$ cat config.mk
export PLATFORM = ihp-sg13g2
export DESIGN_NAME = score_keeper_flat
export DESIGN_NICKNAME = d
export VERILOG_FILES = /design/src/rtl/score_keeper_if.sv /design/src/rtl/score_keeper.sv /design/src/flat_wrapper.sv
export SDC_FILE = /design/constraint.sdc
export NUM_CORES = 1
export LEC_CHECK = 0
export BUFFER_PORTS_ARGS = -buffer_cell sg13g2_buf_4
export CAP_MARGIN = 25
export CORE_MARGIN = 20
export CORE_UTILIZATION = 53
export CTS_CLUSTER_SIZE = 5
export DETAILED_ROUTE_END_ITERATION = 10
export PLACE_DENSITY = 0.78
export SYNTH_ARGS = -nofsm -noshare
export SYNTH_HDL_FRONTEND = slang
export SYNTH_SLANG_ARGS = --single-unit
$ cat constraint.sdc
create_clock -name clk -period 1.1 [get_ports clk]
set_input_delay 0.22 -clock clk [delete_from_list [all_inputs] [get_ports clk]]
set_output_delay 0.22 -clock clk [all_outputs]
set_load 0.01 [all_outputs]
$ cat src/rtl/score_keeper_if.sv
// rtl/score_keeper_if.sv - game-side signal bundle between the play controller and score_keeper
interface score_keeper_if;
    logic [2:0] state;
    logic       note_arrive;
    logic [1:0] note_lane;
    logic [1:0] dir;
    logic [3:0] score;
    logic [3:0] miss;
    logic [3:0] combo;
    logic       judge_valid;
    logic       judge_hit;

    modport master (
        output state, note_arrive, note_lane, dir,
        input  score, miss, combo, judge_valid, judge_hit
    );

    modport slave (
        input  state, note_arrive, note_lane, dir,
        output score, miss, combo, judge_valid, judge_hit
    );
endinterface

$ cat src/rtl/score_keeper.sv
// rtl/score_keeper.sv - judges note catches in a timing window and keeps per-round hit/miss/combo counts
module score_keeper #(
    parameter int WINDOW    = 25_000_000,
    parameter int ROUND_LEN = 10
) (
    input  logic         clk,
    input  logic         rst,
    score_keeper_if.slave sk
);
    localparam int CNT_W = $clog2(WINDOW) + 1;

    typedef enum logic [2:0] {IDLE, WAIT_NOTE, JUDGE, RESULT, DONE} fsm_t;

    fsm_t             cur, nxt;
    logic             note_q;
    logic [1:0]       lane_q;
    logic [CNT_W-1:0] win_cnt;
    logic             hit_flag;
    logic             hit_res;
    logic             hit_q;
    logic [3:0]       score_q, miss_q, combo_q;

    logic playing, note_event, hit_now, win_end, round_full;
    logic clear_counts, start_judge, end_judge, commit;

    assign playing    = (sk.state == 3'b010);
    assign note_event = sk.note_arrive & ~note_q;
    assign hit_now    = hit_flag | (sk.dir == lane_q);
    assign win_end    = (win_cnt == CNT_W'(WINDOW - 1));
    // Round completion is judged on the totals as they will be after this commit.
    assign round_full = (({1'b0, score_q} + {1'b0, miss_q} + 5'd1) == 5'(ROUND_LEN));

    always_ff @(posedge clk or negedge rst) begin
        if (!rst) cur <= IDLE;
        else      cur <= nxt;
    end

    always_comb begin
        nxt          = cur;
        clear_counts = 1'b0;
        start_judge  = 1'b0;
        end_judge    = 1'b0;
        commit       = 1'b0;
        case (cur)
            IDLE: begin
                if (playing) begin
                    clear_counts = 1'b1;
                    nxt          = WAIT_NOTE;
                end
            end
            WAIT_NOTE: begin
                if (!playing) nxt = IDLE;
                else if (note_event) begin
                    start_judge = 1'b1;
                    nxt         = JUDGE;
                end
            end
            JUDGE: begin
                if (!playing) nxt = IDLE;
                else if (hit_now || win_end) begin
                    end_judge = 1'b1;
                    nxt       = RESULT;
                end
            end
            RESULT: begin
                if (!playing) nxt = IDLE;
                else begin
                    commit = 1'b1;
                    nxt    = round_full ? DONE : WAIT_NOTE;
                end
            end
            DONE: begin
                if (!playing) nxt = IDLE;
            end
            default: nxt = IDLE;
        endcase
    end

    always_ff @(posedge clk or negedge rst) begin
        if (!rst) begin
            note_q   <= 1'b0;
            lane_q   <= 2'd0;
            win_cnt  <= '0;
            hit_flag <= 1'b0;
            hit_res  <= 1'b0;
            hit_q    <= 1'b0;
            score_q  <= 4'd0;
            miss_q   <= 4'd0;
            combo_q  <= 4'd0;
        end else begin
            note_q <= sk.note_arrive;
            if (start_judge) begin
                lane_q   <= sk.note_lane;
                win_cnt  <= '0;
                hit_flag <= 1'b0;
            end else if (cur == JUDGE) begin
                win_cnt <= win_cnt + CNT_W'(1);
                if (sk.dir == lane_q) hit_flag <= 1'b1;
            end
            if (end_judge) hit_res <= hit_now;
            if (clear_counts) begin
                score_q <= 4'd0;
                miss_q  <= 4'd0;
                combo_q <= 4'd0;
            end else if (commit) begin
                hit_q <= hit_res;
                if (hit_res) begin
                    score_q <= score_q + 4'd1;
                    if (combo_q != 4'hF) combo_q <= combo_q + 4'd1;
                end else begin
                    miss_q  <= miss_q + 4'd1;
                    combo_q <= 4'd0;
                end
            end
        end
    end

    // judge_hit shows the fresh result during the pulse, then the committed one.
    assign sk.judge_valid = commit;
    assign sk.judge_hit   = commit ? hit_res : hit_q;
    assign sk.score       = score_q;
    assign sk.miss        = miss_q;
    assign sk.combo       = combo_q;
endmodule

$ cat src/flat_wrapper.sv
// flat-port wrapper written by rule: the top's interface ports become plain ports
module score_keeper_flat 
#(
    parameter int WINDOW    = 25_000_000,
    parameter int ROUND_LEN = 10
)
  (clk, rst, sk_state, sk_note_arrive, sk_note_lane, sk_dir, sk_score, sk_miss, sk_combo, sk_judge_valid, sk_judge_hit);
  score_keeper_if sk_i ();
  input  logic clk;
  input  logic rst;
  input wire logic [$bits(sk_i.state)-1:0] sk_state;
  input wire logic [$bits(sk_i.note_arrive)-1:0] sk_note_arrive;
  input wire logic [$bits(sk_i.note_lane)-1:0] sk_note_lane;
  input wire logic [$bits(sk_i.dir)-1:0] sk_dir;
  output wire logic [$bits(sk_i.score)-1:0] sk_score;
  output wire logic [$bits(sk_i.miss)-1:0] sk_miss;
  output wire logic [$bits(sk_i.combo)-1:0] sk_combo;
  output wire logic [$bits(sk_i.judge_valid)-1:0] sk_judge_valid;
  output wire logic [$bits(sk_i.judge_hit)-1:0] sk_judge_hit;
  assign sk_i.state = sk_state;
  assign sk_i.note_arrive = sk_note_arrive;
  assign sk_i.note_lane = sk_note_lane;
  assign sk_i.dir = sk_dir;
  assign sk_score = sk_i.score;
  assign sk_miss = sk_i.miss;
  assign sk_combo = sk_i.combo;
  assign sk_judge_valid = sk_i.judge_valid;
  assign sk_judge_hit = sk_i.judge_hit;
  score_keeper #(.WINDOW(WINDOW), .ROUND_LEN(ROUND_LEN)) u_core (.clk(clk), .rst(rst), .sk(sk_i));
endmodule
==> qor.yml, run 1 <==
outcome: "finished, violations left"
violations: "negative setup slack"
synthDistinctLibCells: 27
drc_errors: 0
syn_to_final_growth_pct: 35.54
grt_pass1_wl_um: 12990
row_count: 23
syn_nets: 263
cp_num_buf_inv: 5
dp_hpwl_um: 5568
start_util_pct: 55.57
fmax_mhz: 816.7
synth.cell_area_mm2: 0.004360
synth.ff_latch_count: 47
place.gp.congestion: 0.5077
hold_slack_ns: 0.07674
track_usage_pct: 6.787
cts_buffers: 9
cp_top_family: "simple AND/OR/NAND/NOR gates"
drt_wl_total_um: 8434
chipWidth_um: 130.7
ys_seq_area_share_pct: 52.81
critical_path_class: "reg2reg"
multi_input_area_mm2: 0.002023
yosysMostFrequentCell: "dfrbpq_1"
dp_cells: 338
dp_slack_ns: -0.1530
setup_violations: 24
syn_area_per_cell_um2: 17.23
crit_fanout: 3
path_clk_slew_ns: 0.05
ant_nets: 0
post_drt_wl_per_cell_um: 21.91
drt_iter0_drc: 130
viasPerCell: 5.621
fin_ws_ns: -0.1245
fin_util_pct: 75.32
core_mm2: 0.007845
fin_skew_ns: 0.01025
crit_arrival_ns: 1.33
min_path_type: "in2reg"
synth.top_cells.by_area: "dfrbpq_1 53%, xor2_1 8.3%, nor2_1 7.0%"
insertedDiodeCount: 0
path_cells: "buf_8, nand2_2, nand2b_2, inv_4, buf_8, buf_1, nand4_1, buf_1, or3_1, a21oi_1"
whs_path_depth: 1
htree_levels: 3
ys.warnings.count: 1
slew_headroom_pct: 89.91
netlist_instances: 253
ys_top_cells_by_count: "47 x dfrbpq_1, 42 x nor2_1, 25 x xor2_1"
dieArea_mm2: 0.01708
tritoncts_num_sinks: 47
dr_total_vias: 2164
antenna_found_initial: 0
cp.depth: 10
worstPathRequired_ns: 1.20
layout-drive-gt1-share_pct: 24.68
endpoint_kind: "register"
firstDrtPassIters: 4
finalHoldViolCount: 0
final_area_mm2: 0.005910
power.density_mw_per_mm2: 619.0
regArea_mm2: 0.002315
root_buffer: "buf_4"
ir_worst_vdd_uv: 10520
cpPeakStageDelay_ns: 0.20
finalCriticalPeriod_ns: 1.224
fill_cells: 304
ys.flop_type: "dfrbpq_1"
grt_pass1_vias: 2132
cts_tree: "built"
grt_start_max_net_pins: 9
die_height_um: 130.7
gr-total-overflow: 0
stdcell_count: 385
rsz0062_at_grt: "true"
maxSlewViolCount: 0
cap_violations: 0
clock_path_buffers: 2
io_pins: 24
tightest_slew_ns: 0.2530
synth_top_area_share_pct: 52.81
final_nets: 390
port_buffers: 23
r2r_cells: 10
cp_slowest_cell: "dfrbpq_2"
place_area_mm2: 0.005224
p_leak_uw: 0.1733
drv_fanout: 0
clk_latency_ns: 0.24
post-route-period-util_pct: 111.3
taps: 0
synth_largest_area_cell: "dfrbpq_1"
critPathLaunchType: "register"
## routing by layer
| metal | vias up | track usage [%] | routed length [µm] | share of wire, % |
|---|---|---|---|---|
| Metal5 | - | 0 | 0 | 0 |
| Metal4 | 0 | 0 | 274 | 3.2 |
| Metal3 | 51 | 9.689 | 3319 | 39 |
| Metal2 | 958 | 18.62 | 4840 | 57 |
| Metal1 | 1155 | - | - | - |
## kinds of logic after synthesis
family                 Yosys count  share of synthesized area [%]
AO/OA/AOI/OAI                   17                          3.662
XOR/XNOR                        36                          11.99
buffers and inverters           20                          2.913
flip-flops                      47                          52.81
multiplexers                     3                          1.248
AND/OR/NAND/NOR                130                          27.38
## registers in the layout, indices dropped and copies added (netlist names)
register / cells
u_core.hit_res: 1
u_core.hit_flag: 1
u_core.sk.combo: 4
u_core.sk.miss: 4
u_core.cur: 3
u_core.sk.score: 4
u_core.note_q: 1
u_core.hit_q: 1
u_core.lane_q: 2
u_core.win_cnt: 26
## layout make-up
cell class                      instances  share of cell area (%)
Inverter                               14                   1.382
Timing Repair Buffer                  122                   22.17
Sequential cell                        47                   39.18
Multi-Input combinational cell        186                   34.23
Clock inverter                          1                 0.09211
Clock buffer                           15                   2.947
## report_power, final
| group | internal, µW | switching [µW] | total (µW) |
|---|---|---|---|
| Clock | 365 | 383 | 748 |
| Combinational | 216 | 241 | 457 |
| Sequential | 2400 | 51.1 | 2450 |
| Total | 2980 | 675 | 3660 |
## path summary, 6_finish.rpt
kind,start,to,slack (ns)
worst max-delay path,u_core.cur[0]$_DFFE_PN0P_,u_core.sk.miss[3]$_DFFE_PN0P_,-0.12
worst max register to register,u_core.cur[0]$_DFFE_PN0P_,u_core.sk.miss[3]$_DFFE_PN0P_,-0.12
worst min-delay path,sk_note_arrive,u_core.note_q$_DFF_PN0_,0.08
min in group asynchronous,rst,u_core.sk.miss[3]$_DFFE_PN0P_,0.21
worst min register to register,u_core.hit_flag$_DFFE_PN0P_,u_core.hit_flag$_DFFE_PN0P_,0.32
max in group asynchronous,rst,u_core.hit_flag$_DFFE_PN0P_,0.58
## timing repair
| action | CTS | global route |
|---|---|---|
| pin swaps | 12 | 23 |
| hold buffers | 0 | 0 |
| resized for setup | 26 | 25 |
| setup buffers | 28 | 11 |
| endpoints found under the setup margin | 26 | 40 |
## layout by cell type (no fill, tap or decap), types with 2 or more instances in the layout
cell type / count
and3_1: 2
or3_1: 2
nand2_1: 8
and2_1: 6
nor3_2: 7
a21oi_1: 8
nand3b_1: 2
xor2_1: 25
or2_1: 3
nand2_2: 5
buf_8: 10
buf_1: 72
dfrbpq_2: 7
dfrbpq_1: 40
nor4_2: 4
o21ai_1: 8
buf_4: 35
inv_1: 14
buf_2: 19
nor2_1: 40
nand2b_2: 2
mux2_1: 3
nand4_1: 17
nor2_2: 4
nand2b_1: 5
nor4_1: 4
xnor2_1: 11
nand3_1: 17
## metrics by stage
stage | total power (µW) | TNS (ns)
final | 3658 | -1.243
after CTS | 3627 | -0.8878
after global placement | 2850 | -0.8233
after floorplan | 2684 | -0.04716
after detailed placement | 2861 | -1.579
after global routing | 3805 | -3.471
## worst reg2reg max path, stage by stage (launching register included)
cell      delay [ns]
dfrbpq_2        0.20
buf_8           0.07
nand2_2         0.05
nand2b_2        0.14
inv_4           0.06
buf_8           0.08
buf_1           0.06
nand4_1         0.12
buf_1           0.11
or3_1           0.13
a21oi_1         0.07
Note: power is estimated with default switching activity, not from simulation.
==> run 2: changes to the inputs <==
Settings changed: SETUP_SLACK_MARGIN set to 0.02.
==> run 2 against run 1 <==
Net effect: the run still ends with negative setup slack unresolved; via count down 3.0%; sequential cell count unchanged; core utilization down 3.3 points; cell area down 4.3%; first-iteration DRC count down 20%; cell count down 6.0%; sequential power about the same; count of clock-buffer cells in the layout unchanged; largest power group unchanged.
==> qor.yml, run 2 (synthesized netlist as in run 1, its figures left out) <==
ant_nets: 0  # unchanged
hold_path.startpoint: "sk_note_arrive"
insertedDiodeCount: 0  # unchanged
power.density_mw_per_mm2: 643.8  # +4.0%
violations: "negative setup slack"
setup_violations: 11  # -54%
chipWidth_um: 130.7  # unchanged
r2r_cells: 6  # -4
gr-total-overflow: 0  # unchanged
place.gp.congestion: 0.5230  # +3.0%
layout_common_cells: "53 x buf_1, 40 x dfrbpq_1, 38 x nor2_1"
drt_wl_total_um: 8251  # -2.2%
die_height_um: 130.7  # unchanged
cts_buffers: 9  # unchanged
root_buffer: "buf_4"
tritoncts_num_sinks: 47  # unchanged
grt_pass1_vias: 2155  # +1.1%
min_path_type: "in2reg"
dp_cells: 325  # -3.8%
drv_fanout: 0  # unchanged
r2r-end: "u_core.win_cnt[16]$_DFFE_PN0P_"
critPathLaunchType: "register"
p_leak_uw: 0.1767  # +2.0%
finalCriticalPeriod_ns: 1.229  # +0.004184 ns
slew_headroom_pct: 90.68  # +0.77 points
taps: 0  # unchanged
viasPerCell: 5.798  # +3.2%
port_buffers: 23  # unchanged
final_common_cell: "buf_1"
syn_to_final_growth_pct: 29.67
outcome: "finished, violations left"
drc_errors: 0  # unchanged
dr_total_vias: 2099  # -3.0%
post-route-period-util_pct: 111.7  # +0.38 points
firstDrtPassIters: 4  # unchanged
core_mm2: 0.007845  # unchanged
endpoint_kind: "output pin"
fin_util_pct: 72.06  # -3.3 points
track_usage_pct: 6.563  # -0.22 points
total_power_uw: 3640  # -0.50%
htree_levels: 3  # unchanged
place_area_mm2: 0.005137  # -1.7%
maxSlewViolCount: 0  # unchanged
clk_latency_ns: 0.23  # about the same
ir_worst_vdd_uv: 5740  # -45%
grt_pass1_wl_um: 12940  # -0.38%
critical_path_class: "reg2out"
path_clk_slew_ns: 0.05  # about the same
io_pins: 24  # unchanged
crit_arrival_ns: 1.01  # -0.32 ns
stdcell_count: 362  # -6.0%
rsz0062_at_grt: "true"
clock_path_buffers: 2  # unchanged
post_drt_wl_per_cell_um: 22.79  # +4.0%
antenna_found_initial: 0  # unchanged
worstHoldEndpoint: "u_core.note_q$_DFF_PN0_"
worstReg2RegStart: "u_core.cur[0]$_DFFE_PN0P_"
crit_fanout: 3  # unchanged
finalHoldViolCount: 0  # unchanged
row_count: 23  # unchanged
grt_start_max_net_pins: 9  # unchanged
fin_ws_ns: -0.1286  # -0.004184 ns
final_area_mm2: 0.005654  # -4.3%
cts_tree: "built"
tightest_slew_ns: 0.2337  # -0.01936 ns
r2r_setup_slack_ns: -0.06  # +0.06 ns
cap_violations: 0  # unchanged
dieArea_mm2: 0.01708  # unchanged
dp_slack_ns: -0.06904  # +0.08391 ns
dp_hpwl_um: 5762  # +3.5%
fmax_mhz: 813.9  # -0.34%
start_util_pct: 55.57  # unchanged
drt_iter0_drc: 104  # -20%
final_nets: 367  # -5.9%
layout-drive-gt1-share_pct: 24.86  # +0.19 points
fin_skew_ns: 0.006335  # -0.003914 ns
worstPathRequired_ns: 0.88  # -0.32 ns
whs_path_depth: 1  # unchanged
largest_reg_flops: 26  # unchanged
top_register: "u_core.win_cnt"
## run 2: how the worst max path moves through the flow
stage	slack (ns)	end	depth (start not counted)	start
finish	-0.13	sk_judge_hit	7	u_core.cur[0]$_DFFE_PN0P_
global placement	-0.04	sk_judge_hit	8	sk_state[0]
CTS	-0.08	sk_judge_hit	7	u_core.cur[0]$_DFFE_PN0P_
global route	-0.20	sk_judge_hit	7	u_core.cur[0]$_DFFE_PN0P_
floorplan	-0.005	u_core.win_cnt[10]$_DFFE_PN0P_	5	u_core.win_cnt[2]$_DFFE_PN0P_
detailed placement	-0.07	u_core.win_cnt[16]$_DFFE_PN0P_	6	u_core.win_cnt[7]$_DFFE_PN0P_
## run 2: repair_timing
| action | 4_1_cts | 5_1_grt |
|---|---|---|
| gates resized for setup | 20 | 18 |
| endpoints found under the setup margin | 16 | 41 |
| hold buffers | 0 | 0 |
| pin swaps | 19 | 22 |
| setup buffers | 15 | 6 |
## run 2: final cells by class
| cell class | count | area (µm²) |
|---|---|---|
| Timing Repair Buffer | 99 | 1074 |
| Clock buffer | 15 | 174.2 |
| Sequential cell | 47 | 2315 |
| Clock inverter | 1 | 5.443 |
| Inverter | 14 | 78.02 |
| Multi-Input combinational cell | 186 | 2007 |
| Fill cell | 359 | 2192 |
## run 2: metal layers
metal,part of all wire (%),global-route usage [%],wire length [µm]
Metal5,0,0,0
Metal4,3.1,0.3566,255
Metal2,56,17.03,4616
Metal3,41,9.832,3378
## run 2: where the power goes
group	internal [µW]	total, µW	switching, µW
combinational	195	429	234
sequential	2400	2460	57.9
clock	365	750	385
## run 2: worst max-delay path: stages (launching register included)
cell and delay, ns:
dfrbpq_2 0.20, buf_8 0.07, nand2_2 0.03, nand2b_1 0.09
inv_2 0.06, buf_8 0.08, o21ai_1 0.12, buf_4 0.14
## run 2: per-stage QoR
stage	setup TNS (ns)	hold slack (ns)
2_1_floorplan	-0.009707	0.2522
3_3_place_gp	-0.2825	0.2742
3_5_place_dp	-0.8454	0.2781
4_1_cts	-0.2732	0.07567
5_1_grt	-2.071	0.05961
6_report	-0.3513	0.08269
==> run 3: changes to the inputs <==
Settings changed: CORE_UTILIZATION 53 to 54, CTS_BUF_LIST set to sg13g2_buf_4 sg13g2_buf_8, PLACE_DENSITY 0.78 to 0.79, RECOVER_POWER set to 50.
==> run 3 against run 2 <==
Net effect: the flow still finishes with violations (negative setup slack); non-clock buffer count is 10 higher; critical path depth stayed put; sequential power hardly changed; via count is 4.7% higher; combinational power is 9.1% higher; clock power is 5.3% lower; cell area is 0.35% higher; global-route usage hardly changed; power is 0.26% lower; hold slack better by 0.016 ns; die area is 1.3% lower; wire length is 3.5% higher; critical endpoint unchanged; largest power group unchanged.
==> qor.yml, run 3 (synthesized netlist as in run 1, its figures left out) <==
outcome: "finished, violations left"
p_leak_uw: 0.1722  # -2.5%
top_register: "u_core.win_cnt"
taps: 0  # unchanged
drc_errors: 0  # unchanged
place.gp.congestion: 0.5143  # -1.7%
critPathLaunchType: "register"
setup_violations: 19  # +8
layout-drive-gt1-share_pct: 22.37  # -2.5 points
dp_hpwl_um: 5746  # -0.28%
whs_path_depth: 1  # unchanged
min_path_type: "in2reg"
endpoint: "sk_judge_hit"
final_common_cell: "buf_1"
hold_path.startpoint: "sk_note_arrive"
sw_frac_of_total_pct: 19.17  # +0.56 points
dr_total_vias: 2198  # +4.7%
drv_fanout: 0  # unchanged
worstPathRequired_ns: 0.88  # about the same
r2r_cells: 7  # +1
crit_arrival_ns: 0.98  # -0.03 ns
layout_common_cells: "58 x buf_1, 42 x dfrbpq_1, 40 x nor2_1"
post_drt_wl_per_cell_um: 23.01  # +0.96%
syn_to_final_growth_pct: 30.13
finalCriticalPeriod_ns: 1.197  # -0.03149 ns
path_cells: "buf_2, nand2_2, nand2b_1, inv_2, buf_8, o21ai_1, buf_4"
finalHoldViolCount: 0  # unchanged
drt_iter0_drc: 102  # -1.9%
grt_pass1_wl_um: 12780  # -1.2%
pwr-share-clk_pct: 19.6  # -1.0 points
post-route-period-util_pct: 108.8  # -2.9 points
crit_fanout: 3  # unchanged
fmax_mhz: 835.3  # +2.6%
antenna_found_initial: 0  # unchanged
core_mm2: 0.007762  # -1.1%
cap_violations: 0  # unchanged
grt_pass1_vias: 2139  # -0.74%
ir_worst_vdd_uv: 4035  # -30%
path_clk_slew_ns: 0.05  # about the same
insertedDiodeCount: 0  # unchanged
seqPwrFrac_pct: 67.6  # about the same
pwr-share-comb_pct: 12.9  # +1.1 points
start_util_pct: 56.17  # +0.60 points
hold_slack_ns: 0.09820  # +0.01551 ns
gr-total-overflow: 0  # unchanged
p_int_uw: 2934  # -0.94%
power.density_mw_per_mm2: 639.9  # -0.61%
chipWidth_um: 129.9  # -0.65%
clock_path_buffers: 2  # unchanged
io_pins: 24  # unchanged
violations: "negative setup slack"
fin_ws_ns: -0.09716  # +0.03149 ns
critical_path_class: "reg2out"
r2r-end: "u_core.win_cnt[21]$_DFFE_PN0P_"
fin_skew_ns: 0.007155  # +0.0008204 ns
cts_buffers: 9  # unchanged
clk_latency_ns: 0.23  # about the same
root_buffer: "buf_4"
row_count: 23  # unchanged
die_height_um: 129.9  # -0.65%
cts_tree: "built"
tritoncts_num_sinks: 47  # unchanged
stdcell_count: 371  # +2.5%
maxSlewViolCount: 0  # unchanged
dp_cells: 329  # +1.2%
port_buffers: 23  # unchanged
cp-startpoint: "u_core.cur[0]$_DFFE_PN0P_"
fin_util_pct: 73.09  # +1.0 points
htree_levels: 3  # unchanged
firstDrtPassIters: 4  # unchanged
slew_headroom_pct: 91.44  # +0.76 points
rsz0062_at_grt: "true"
grt_start_max_net_pins: 9  # unchanged
drt_wl_total_um: 8537  # +3.5%
endpoint_kind: "output pin"
ant_nets: 0  # unchanged
worstReg2RegStart: "u_core.win_cnt[11]$_DFFE_PN0P_"
largest_reg_flops: 26  # unchanged
p_sw_uw: 696.1  # +2.7%
dieArea_mm2: 0.01686  # -1.3%
tns_ns: -1.006  # -0.6545 ns
cp_slowest_cell: "dfrbpq_1"
tightest_slew_ns: 0.2147  # -0.01900 ns
viasPerCell: 5.925  # +2.2%
track_usage_pct: 6.564  # about the same
cpPeakStageDelay_ns: 0.18  # -0.02 ns
r2r_setup_slack_ns: -0.08  # -0.02 ns
cts_hold_buf: 0  # unchanged
final_nets: 377  # +2.7%
run 3: what timing repair did:
item,4_1_cts,5_1_grt
setup buffers,19,8
pin swaps,21,24
setup endpoints to repair,15,42
gates resized for setup,19,17
run 3: layout make-up:
| class | count | area, µm² |
|---|---|---|
| Fill cell | 341 | 2088 |
| Clock buffer | 9 | 130.6 |
| Sequential cell | 47 | 2312 |
| Inverter | 14 | 78.02 |
| Timing Repair Buffer | 109 | 1121 |
| Multi-Input combinational cell | 186 | 1999 |
| Clock inverter | 6 | 32.66 |
run 3: routing by layer:
layer   global-route usage, %  wire length [µm]  vias up
Metal1                      -                 -     1139
Metal5                      0                 0        -
Metal2                  17.39              4770      987
Metal3                  9.860              3359       72
Metal4                      0               407        0
run 3: power groups by stage:
stage          sequential [µW]  clock (µW)  combinational [µW]
3_3_place_gp              2480           0                 367
4_1_cts                   2450         716                 427
3_5_place_dp              2480           0                 379
6_report                  2450         710                 468
2_1_floorplan             2490           0                 197
5_1_grt                   2460         773                 513
run 3: how the worst min path moves through the flow:
stage                                       end  slack [ns]
detailed placement  u_core.hit_flag$_DFFE_PN0P_        0.28
global route            u_core.note_q$_DFF_PN0_        0.07
floorplan               u_core.note_q$_DFF_PN0_        0.25
CTS                     u_core.note_q$_DFF_PN0_        0.08
global placement    u_core.hit_flag$_DFFE_PN0P_        0.27
finish                  u_core.note_q$_DFF_PN0_         0.1
run 3: through the flow:
step / total power (µW) / area [µm²] / setup WS, ns
finish: 3631 / 5674 / -0.09716
detailed placement: 2862 / 5164 / -0.09918
CTS: 3594 / 5554 / -0.07232
global placement: 2844 / 5164 / -0.05748
floorplan: 2685 / 4385 / -0.004854
global route: 3747 / 5674 / -0.1740
run 3: critical path: cells and delay by family, from the launching register on:
| family | cells | cell delay, ns |
|---|---|---|
| and+or+nand+nor | 2 | 0.13 |
| DFF | 1 | 0.18 |
| AOI/OAI and AO/OA | 1 | 0.10 |
| buffers and inverters | 4 | 0.34 |
